===== src/rtl/div_16bit_seq.sv =====
// Sequential signed divider: radix-2 restoring, one quotient bit per clock.
// Start/busy/done handshake with divide-by-zero and overflow flags.
module div_16bit_seq #(
    parameter int WIDTH = 16
) (
    input  logic             clk,
    input  logic             rst_n,
    input  logic             start,
    input  logic [WIDTH-1:0] A,
    input  logic [WIDTH-1:0] B,
    output logic [WIDTH-1:0] Q,
    output logic [WIDTH-1:0] R,
    output logic             busy,
    output logic             done,
    output logic             dz,
    output logic             ovf
);

    localparam int CW = (WIDTH > 2) ? $clog2(WIDTH) : 1;

    typedef enum logic [1:0] {
        IDLE,
        CALC,
        FIX,
        DONE
    } state_t;

    state_t           state_q, state_d;
    logic [WIDTH-1:0] rem_q, rem_d;
    logic [WIDTH-1:0] dvd_q, dvd_d;
    logic [WIDTH-1:0] dsr_q, dsr_d;
    logic [CW-1:0]    count_q, count_d;
    logic             sgn_quo_q, sgn_quo_d;
    logic             sgn_rem_q, sgn_rem_d;
    logic [WIDTH-1:0] quo_q, quo_d;
    logic [WIDTH-1:0] rmd_q, rmd_d;
    logic             dz_q, dz_d;
    logic             ovf_q, ovf_d;

    logic [WIDTH:0]   rem_sh;
    logic [WIDTH:0]   diff;

    // Magnitude as unsigned; the most-negative value maps to 2^(WIDTH-1).
    function automatic logic [WIDTH-1:0] abs_val(input logic signed [WIDTH-1:0] x);
        abs_val = x[WIDTH-1] ? (~x + 1'b1) : x;
    endfunction

    function automatic logic [WIDTH-1:0] cond_neg(input logic [WIDTH-1:0] x, input logic neg);
        cond_neg = neg ? (~x + 1'b1) : x;
    endfunction

    always_comb begin
        state_d   = state_q;
        rem_d     = rem_q;
        dvd_d     = dvd_q;
        dsr_d     = dsr_q;
        count_d   = count_q;
        sgn_quo_d = sgn_quo_q;
        sgn_rem_d = sgn_rem_q;
        quo_d     = quo_q;
        rmd_d     = rmd_q;
        dz_d      = dz_q;
        ovf_d     = ovf_q;

        // The partial remainder stays below |B| <= 2^(WIDTH-1), so the
        // shifted value and the trial difference fit in WIDTH+1 bits.
        rem_sh = {rem_q, dvd_q[WIDTH-1]};
        diff   = rem_sh - {1'b0, dsr_q};

        case (state_q)
            IDLE, DONE: begin
                state_d = IDLE;
                if (start) begin
                    if (B == '0) begin
                        state_d = DONE;
                        quo_d   = '1;
                        rmd_d   = A;
                        dz_d    = 1'b1;
                        ovf_d   = 1'b0;
                    end else begin
                        state_d   = CALC;
                        dvd_d     = abs_val(A);
                        dsr_d     = abs_val(B);
                        sgn_quo_d = A[WIDTH-1] ^ B[WIDTH-1];
                        sgn_rem_d = A[WIDTH-1];
                        rem_d     = '0;
                        count_d   = '0;
                    end
                end
            end
            CALC: begin
                if (!diff[WIDTH]) begin
                    rem_d = diff[WIDTH-1:0];
                    dvd_d = {dvd_q[WIDTH-2:0], 1'b1};
                end else begin
                    rem_d = rem_sh[WIDTH-1:0];
                    dvd_d = {dvd_q[WIDTH-2:0], 1'b0};
                end
                if (count_q == CW'(WIDTH - 1)) begin
                    state_d = FIX;
                end else begin
                    count_d = count_q + 1'b1;
                end
            end
            FIX: begin
                state_d = DONE;
                quo_d   = cond_neg(dvd_q, sgn_quo_q);
                rmd_d   = cond_neg(rem_q, sgn_rem_q);
                dz_d    = 1'b0;
                // Negative dividend, negative divisor of magnitude 1 and a
                // quotient of 2^(WIDTH-1) can only be most-negative / -1.
                ovf_d   = sgn_rem_q && !sgn_quo_q && (dsr_q == WIDTH'(1)) &&
                          (dvd_q == {1'b1, {(WIDTH-1){1'b0}}});
            end
            default: state_d = IDLE;
        endcase
    end

    always_ff @(posedge clk or negedge rst_n) begin
        if (!rst_n) begin
            state_q   <= IDLE;
            rem_q     <= '0;
            dvd_q     <= '0;
            dsr_q     <= '0;
            count_q   <= '0;
            sgn_quo_q <= 1'b0;
            sgn_rem_q <= 1'b0;
            quo_q     <= '0;
            rmd_q     <= '0;
            dz_q      <= 1'b0;
            ovf_q     <= 1'b0;
        end else begin
            state_q   <= state_d;
            rem_q     <= rem_d;
            dvd_q     <= dvd_d;
            dsr_q     <= dsr_d;
            count_q   <= count_d;
            sgn_quo_q <= sgn_quo_d;
            sgn_rem_q <= sgn_rem_d;
            quo_q     <= quo_d;
            rmd_q     <= rmd_d;
            dz_q      <= dz_d;
            ovf_q     <= ovf_d;
        end
    end

    assign Q    = quo_q;
    assign R    = rmd_q;
    assign dz   = dz_q;
    assign ovf  = ovf_q;
    assign busy = (state_q == CALC) || (state_q == FIX);
    assign done = (state_q == DONE);

endmodule


===== config.mk =====
export PLATFORM = asap7
export DESIGN_NAME = div_16bit_seq
export DESIGN_NICKNAME = d
export VERILOG_FILES = /design/src/rtl/div_16bit_seq.sv
export SDC_FILE = /design/constraint.sdc
export NUM_CORES = 1
export LEC_CHECK = 0
export ABC_AREA = 0
export BUFFER_PORTS_ARGS = -buffer_cell BUFx2_ASAP7_75t_R
export CAP_MARGIN = 10
export CORE_ASPECT_RATIO = 1.5
export CORE_MARGIN = 1.2
export CORE_UTILIZATION = 50
export CORNER = TC
export DETAILED_ROUTE_END_ITERATION = 16
export PLACE_DENSITY = 0.83
export SKIP_CTS_REPAIR_TIMING = 1
export SLEW_MARGIN = 20
export SYNTH_ARGS = -nofsm -noshare
export SYNTH_HDL_FRONTEND = slang
export SYNTH_SLANG_ARGS = --single-unit

===== constraint.sdc =====
# times in ps, capacitances in fF
create_clock -name clk -period 990 [get_ports clk]
set_input_delay 49.5 -clock clk [delete_from_list [all_inputs] [get_ports clk]]
set_output_delay 49.5 -clock clk [all_outputs]
set_load 1 [all_outputs]

# Word-level counts from Yosys, hierarchy flattened

Index checks and enable logic that the tools add are counted.

Register bits after elaboration: 90
Input bits: 35
Output and inout port bits: 36

$add $sub $neg: 6
Equal/unequal tests: 11
Mux-type cells: 32
Bitwise operators: 6
Reductions and logical operators: 14

Operators by type and width:

| operator                                             | count |
|---|---|
| two-way mux 16 bit                                   | 13 |
| case mux 16 bit (2 select lines)                     | 4 |
| adder 16 x 1 -> 16 bit, second input constant        | 4 |
| NOT 16 bit                                           | 4 |
| subtractor 17 x 16 -> 17 bit                         | 1 |
| equality test 16 x 1 -> 1 bit, second input constant | 1 |
| equality test 16 bit, second input constant          | 1 |
| logical NOT 16 bit                                   | 1 |
| two-way mux 4 bit                                    | 3 |
| inequality test 2 bit, second input constant         | 5 |
| AND reduction 3 bit                                  | 3 |
| case mux 4 bit (2 select lines)                      | 1 |
| two-way mux 2 bit                                    | 3 |
| case mux 2 bit (3 select lines)                      | 1 |
| two-way mux 1 bit                                    | 5 |
| adder 4 x 1 -> 4 bit, second input constant          | 1 |
| equality test 2 bit, second input constant           | 2 |
| equality test 4 bit, second input constant           | 1 |
| case mux 1 bit (2 select lines)                      | 2 |
| AND reduction 4 bit                                  | 1 |
| nonzero test 2 bit                                   | 2 |
| logical AND 1 bit                                    | 3 |
| equality test 2 x 1 -> 1 bit, second input constant  | 1 |
| logical NOT 2 bit                                    | 1 |
| 5 further kinds                                      | 5 |

# Longest topological paths before layout

Gate-level depths: netlist of the first run.

Depth after elaboration: 6
Gate-level depth with buffers: 12
Depth with buffers taken out: 11

# Least setup slack after synthesis of the first run

Ideal clock, no wire load.

Path kind: input to register
Start point: input B[4]
End point: register dvd_q[15]
Arrival time: 414.4 ps
Required time: 963.9 ps
Setup slack: 549.5 ps
Cell stages on the path: 9
Cell sequence: OR5x1 OR5x1 OR5x1 OR3x1 OA21x2 BUFx2 BUFx2 OA211x2 AOI21x1

Longest elaborated chain between the ends: 3

Ends and longest elaborated chain:

| element                                | line | text |
|---|---|---|
| start, declared                        | 10   | `input logic [WIDTH-1:0] B,` |
| logical NOT 16 bit                     | 74   | `if (B == '0) begin` |
| inequality test 2 bit (no source line) | -    |  |
| AND reduction 3 bit (no source line)   | -    |  |
| end signal, assigned                   | 135  | `dvd_q <= dvd_d;` |
| end, declared                          | 30   | `logic [WIDTH-1:0] dvd_q, dvd_d;` |

Every way passes these cells.
A chain may end at the register's enable or synchronous reset.

# Worst setup path in the final report of the first run

Start point: register state_q[0]
End point: register rem_q[14]

Longest elaborated chain between the ends: 4
Elaborated cells on any way between the ends: 9
Those cells by class: eq/ne: 4; mux: 1; reduce/logical: 4

Ends and longest elaborated chain:

| element                                                                      | line | text |
|---|---|---|
| start, declared                                                              | 28   | `state_t state_q, state_d;` |
| start signal, assigned                                                       | 133  | `state_q <= state_d;` |
| equality test 2 bit or logical NOT 2 bit (tied branches)                     | 70   | `case (state_q)` |
| OR reduction 2 bit                                                           | 70   |  |
| inequality test 2 bit (no source line) or nonzero test 2 bit (tied branches) | -    |  |
| AND reduction 3 bit (no source line)                                         | -    |  |
| end signal, assigned                                                         | 134  | `rem_q <= rem_d;` |
| end, declared                                                                | 29   | `logic [WIDTH-1:0] rem_q, rem_d;` |

Several ways; a longest one is shown, not always the timed one.

==> impl_metrics.json, run 1 <==
{
  "place_congestion": 0.563,
  "synth_warnings": 1,
  "critical_path.startpoint_type": "register",
  "grt_max_degree": 54,
  "final_antenna_net_count": 0,
  "critical_path.max_stage_delay_ps": 111,
  "drt-total-wl_um": 1970,
  "synth_top_area_share_pct": 35.8,
  "m3_length_um": 1120,
  "synth_top_area_cell": "DFFASRHQNx1",
  "clock_path_buffers": 2,
  "core_area_um2": 187,
  "wirelength_m2_um": 615,
  "rsz0062_at_grt": "no",
  "area_delta_synth_final_pct": 12.4,
  "synthTopCellsByCount": "90 x DFFASRHQNx1, 76 x INVx1, 66 x XNOR2x2",
  "dr.pass1.iters": 4,
  "finalHoldViolCount": 0,
  "cts_tree": "done",
  "hpwl_um": 1550,
  "syn_avg_cell_area_um2": 0.139,
  "peakVddDrop_v": 0.00344,
  "power_density_nw_per_um2": 7580,
  "vias_per_cell": 7.26,
  "dpl_cell_area_um2": 105,
  "hold_path_class": "input pin to asynchronous set/reset pin",
  "clock.fmax_ghz": 1.74,
  "wl_per_cell_um": 2.08,
  "hold_slack_ps": 2.10,
  "synth_area_leaders": "DFFASRHQNx1 36%, XNOR2x2 11%, AO21x1 4.8%",
  "vias": 6887,
  "cts_buffers": 9,
  "worst_slack_ps": 416,
  "yosysMostFrequentCell": "DFFASRHQNx1",
  "status": "finished, final reports clean",
  "slew_headroom_pct": 26.4,
  "io_buffers": 70,
  "cp_data_required_time_ps": 1053,
  "clkTransAtPathRegs_ps": 30,
  "synth_area_um2": 95.3,
  "grt_first_pass_wirelength_um": 3100,
  "layout-drive-gt1-share_pct": 35.2,
  "setup_violations": 0,
  "crit_arrival_ps": 637,
  "multi_input_area_um2": 55.1,
  "die_y_um": 19.3,
  "track_usage_pct": 9.27,
  "slowest_stage": "NAND2x1",
  "netlist_instances": 685,
  "ys_types": 38,
  "cellLeakagePower_nw": 68.8,
  "n_fill_cell": 1009,
  "path_max_fanout": 30,
  "clock_sinks": 90,
  "cts.htree.levels": 3,
  "crit_path_end_kind": "register",
  "routed-wl-m4_um": 209,
  "dp_slack_ps": 433,
  "ys_ff_latch": 90,
  "row_count": 62,
  "seq_area_frac_synth_pct": 35.8,
  "final_max_slew_viol_count": 0,
  "nets": 856,
  "grt_pass1_vias": 6335,
  "drcViolationCount": 0,
  "final_area_um2": 107,
  "start_util_pct": 50.9,
  "ys.flop_type": "DFFASRHQNx1",
  "die_w_um": 13.7,
  "fin_crit_ps": 574,
  "ios": 71,
  "tns_ps": 0,
  "drtIter0Drc": 152,
  "critical_path_class": "register to register",
  "grt-ovfl-total": 0,
  "die-area_um2": 264,
  "ys_async_sr_fraction_pct": 100,
  "seqCellArea_um2": 34.1,
  "n_antenna_cell": 0,
  "drv_cap": 0,
  "clockRootBuffer": "BUFx4",
  "clock_skew_ps": 5.46,
  "crit_path_cell_trace": "INVx1 > NAND2x1 > AND3x1 > OA21x2 > NOR2x1 > AO32x1 > OR3x1",
  "clk_latency_ps": 67,
  "post-route-period-util_pct": 58.0,
  "tightestPinTransition_ps": 236
}
## worst max-delay path, delay by kind of cell, from the launching register on
family                 cells  cell delay [ps]
and+or+nand+nor            4              282
AOI/OAI and AO/OA          2              132
DFF                        1               87
buffers and inverters      1               52
## where the power goes
part / internal (mW) / switching (mW)
Clock: 0.0233 / 0.0391
Combinational: 0.270 / 0.229
Sequential: 0.181 / 0.0699
Total: 0.474 / 0.338
## metrics by stage
stage	total power, mW	utilization (%)	cells
3_3_place_gp	0.744	56.3	932
5_1_grt	0.844	57.3	948
4_1_cts	0.812	57.2	947
3_5_place_dp	0.752	56.3	932
6_report	0.812	57.3	948
2_1_floorplan	0.688	-	774
## layer usage
layer | up-vias | global-route usage [%] | share of wire [%]
M4 | 38 | 2.35 | 11
M1 | 2579 | - | -
M7 | - | 0 | 0
M3 | 426 | 22.0 | 57
M2 | 3844 | 18.8 | 31
M5 | 0 | 1.37 | 1.5
M6 | 0 | 0 | 0
## sequential cells by signal (all words and copies together) (netlist names)
register / cells
Q: 16
sgn_quo_q: 1
sgn_rem_q: 1
state_q: 2
count_q: 4
rem_q: 16
dsr_q: 16
dz: 1
ovf: 1
dvd_q: 16
R: 16
## layout make-up
type	instances	area share (%)
sequential	90	31.8
timing repair buffer	72	4.93
clock buffer	10	1.05
tap	124	3.37
inverter	76	3.10
multi-input combinational	481	51.4
clock inverter	5	0.612
tie	90	3.67
## cell families after synthesis
group / after synthesis / synth area share, %
AO/OA/AOI/OAI: 203 / 25.0
XOR/XNOR: 78 / 13.1
adder cells (fa/ha/maj): 12 / 1.73
buffers and inverters: 113 / 6.35
flip-flops: 90 / 35.8
other: 1 / 0.0459
AND/OR/NAND/NOR: 188 / 18.0
## path summary, 6_finish.rpt
check / slack [ps] / cells past startpoint / from / endpoint
max reg2reg: 416 / 7 / state_q[0]$_DFFE_PN0P_ / rem_q[14]$_DFFE_PN0P_
max in group asynchronous: 856 / 3 / rst_n / dsr_q[5]$_DFFE_PN0P_
min reg2reg: 55 / 1 / Q[2]$_DFFE_PN0P_ / Q[2]$_DFFE_PN0P_
min: 2 / 2 / rst_n / Q[15]$_DFFE_PN0P_
min in group clk: 13 / 2 / A[2] / R[2]$_DFFE_PN0P_
max: 416 / 7 / state_q[0]$_DFFE_PN0P_ / rem_q[14]$_DFFE_PN0P_
## cell usage in the layout (no fill, tap or decap), drive strengths merged, types with 3 or more instances in the layout
cell,count
AOI21,11
XNOR2,66
OR5,4
BUF,82
OA211,10
OA222,5
OR4,5
TIEHI,90
AO221,15
AOI22,11
OR3,31
AND5,3
OR2,15
INV,80
OA22,7
AO21,52
XOR2,12
OA21,43
OAI21,19
AND4,13
DFFASRHQN,90
AND2,26
NAND2,37
NOR2,24
MAJ,11
AND3,27
AO32,17
No activity file was read; power rests on OpenSTA's default activity.
==> run 2, diff against run 1 <==
Clock period 990 ps to 595 ps, I/O delays scaled along.
==> impl_metrics.json, run 2 (synthesis results as in run 1) <==
{
  "final_max_slew_viol_count": 0,
  "dpl.cell_count": 938,
  "wirelength_m2_um": 611,
  "r2r_start": "dsr_q[0]$_DFFE_PN0P_",
  "row_count": 62,
  "fin_crit_ps": 491,
  "p_comb_share_pct": 61.7,
  "post-route-period-util_pct": 82.5,
  "drv_cap": 0,
  "crit_path_cell_trace": "INVx1 > AND2x2 > FAx1 > MAJx2 > AO221x1 > AO221x1 > AND2x2 > AOI22x1 > NAND2x1 > AND2x2 > AO221x1",
  "grt-ovfl-total": 0,
  "swShare_pct": 42.0,
  "m3_length_um": 1120,
  "io_buffers": 70,
  "grt_first_pass_wirelength_um": 3130,
  "p_sw_mw": 0.576,
  "cp_data_required_time_ps": 659,
  "tightestPinTransition_ps": 186,
  "clk_latency_ps": 69,
  "final_antenna_net_count": 0,
  "violations": "hold timing",
  "clockRootBuffer": "BUFx4",
  "critical_path.max_stage_delay_ps": 76,
  "finalHoldViolCount": 1,
  "clock_skew_ps": 6.76,
  "tns_ps": 0,
  "holdPathEnd": "dsr_q[4]$_DFFE_PN0P_",
  "drtIter0Drc": 115,
  "cellLeakagePower_nw": 70.4,
  "wl_per_cell_um": 2.08,
  "ios": 71,
  "slowest_stage": "DFFASRHQNx1",
  "p_int_mw": 0.793,
  "path_max_fanout": 12,
  "drcViolationCount": 0,
  "clock.fmax_ghz": 2.04,
  "hold_path_class": "input pin to register",
  "path_buf_inv": 1,
  "die-area_um2": 264,
  "grt_max_degree": 53,
  "vias_per_cell": 7.08,
  "dr.pass1.iters": 4,
  "crit_path_start": "dsr_q[0]$_DFFE_PN0P_",
  "cts_buffers": 9,
  "rsz0062_at_grt": "no",
  "min-delay-start": "B[4]",
  "hpwl_um": 1570,
  "start_util_pct": 50.9,
  "p_seq_share_pct": 30.2,
  "die_y_um": 19.3,
  "nets": 872,
  "drt-total-wl_um": 2010,
  "r2r-end": "dvd_q[0]$_DFFE_PN0P_",
  "layout.cells.non_filler": 965,
  "fin_util_pct": 58.3,
  "clock_sinks": 90,
  "routed-wl-m4_um": 218,
  "n_antenna_cell": 0,
  "ff2ff_setup_slack_ps": 104,
  "setup_violations": 0,
  "core_area_um2": 187,
  "crit_arrival_ps": 555,
  "place_congestion": 0.585,
  "critical_path.startpoint_type": "register",
  "crit_path_end_kind": "register",
  "cts.htree.levels": 3,
  "status": "finished, violations left",
  "layout-drive-gt1-share_pct": 36.5,
  "power_density_nw_per_um2": 12500,
  "peakVddDrop_v": 0.00579,
  "hold_slack_ps": -0.157,
  "track_usage_pct": 9.28,
  "cp_top_family": "compound AO/OA/AOI/OAI gates",
  "clkTransAtPathRegs_ps": 33,
  "final_cell_mix": "90 x DFFASRHQNx1, 90 x TIEHIx1, 80 x BUFx2, 76 x INVx1, 66 x XNOR2x2",
  "die_w_um": 13.7,
  "grt_pass1_vias": 6347,
  "r2r_cells": 11,
  "clock_power_share_pct": 8.1,
  "area_delta_synth_final_pct": 14.5,
  "holdPathStages": 3,
  "cts_tree": "done",
  "clock_path_buffers": 2,
  "critical_path_class": "register to register",
  "slew_headroom_pct": 42.0,
  "vias": 6828
}
[run 2: cell count changes in the layout (fill, tap and decap cells not counted)]
| cell | change |
|---|---|
| BUFx2 | +10 |
| BUFx3 | +6 |
| BUFx10 | -1 |
| INVx6 | +1 |
| CKINVDCx8 | +1 |
| CKINVDCx6p67 | +2 |
| INVx4 | -3 |
| INVx5 | +1 |
[run 2: metrics by stage]
| step | setup slack, ps | instance area, µm² | total power [mW] | hold WS (ps) |
|---|---|---|---|---|
| final | 104 | 109 | 1.37 | -0.157 |
| after global routing | 90.4 | 109 | 1.42 | -0.140 |
| after CTS | 109 | 108 | 1.37 | -30.8 |
| after detailed placement | 111 | 106 | 1.26 | 48.7 |
| after global placement | 117 | 106 | 1.25 | 49.1 |
| after floorplan | 162 | 99.2 | 1.14 | 8.59 |
[run 2: final cells by class]
class                   instances  area (µm²)
tie cells                      90        3.94
fillers                       974        77.9
flip-flops and latches         90        34.1
inverters                      76        3.32
clock buffers                   9       0.919
multi-input cells             481        55.1
well taps                     124        3.62
clock inverters                 7        1.63
repair buffers                 88        6.53
[run 2: metal layers]
layer / global-route usage, % / up-vias / share of wire (%)
M2: 18.5 / 3776 / 30
M7: 0 / - / 0
M6: 0 / 0 / 0
M3: 21.7 / 401 / 56
M4: 1.94 / 39 / 11
M1: - / 2612 / -
M5: 2.42 / 0 / 3.0
[run 2: power groups by stage]
stage	sequential, mW	clock [mW]	combinational, mW
2_1_floorplan	0.378	0	0.767
3_5_place_dp	0.419	0	0.839
6_report	0.414	0.111	0.845
3_3_place_gp	0.417	0	0.830
4_1_cts	0.413	0.112	0.842
5_1_grt	0.421	0.117	0.881
[run 2: worst max path at each step]
stage,cells after the start,end,slack [ps]
after global placement,9,rem_q[13]$_DFFE_PN0P_,117
after global routing,11,dvd_q[0]$_DFFE_PN0P_,90
final,11,dvd_q[0]$_DFFE_PN0P_,104
after CTS,11,dvd_q[0]$_DFFE_PN0P_,109
after detailed placement,9,rem_q[10]$_DFFE_PN0P_,111
after floorplan,12,dvd_q[0]$_DFFE_PN0P_,162
[run 2: worst reg2reg max path: cells and delay by family (launching register included)]
family | cells | stage delay [ps]
AO/OA/AOI/OAI | 4 | 163
adder cells (fa/ha/maj) | 2 | 62
buffers and inverters | 1 | 28
flip-flops | 1 | 76
AND/OR/NAND/NOR | 4 | 157
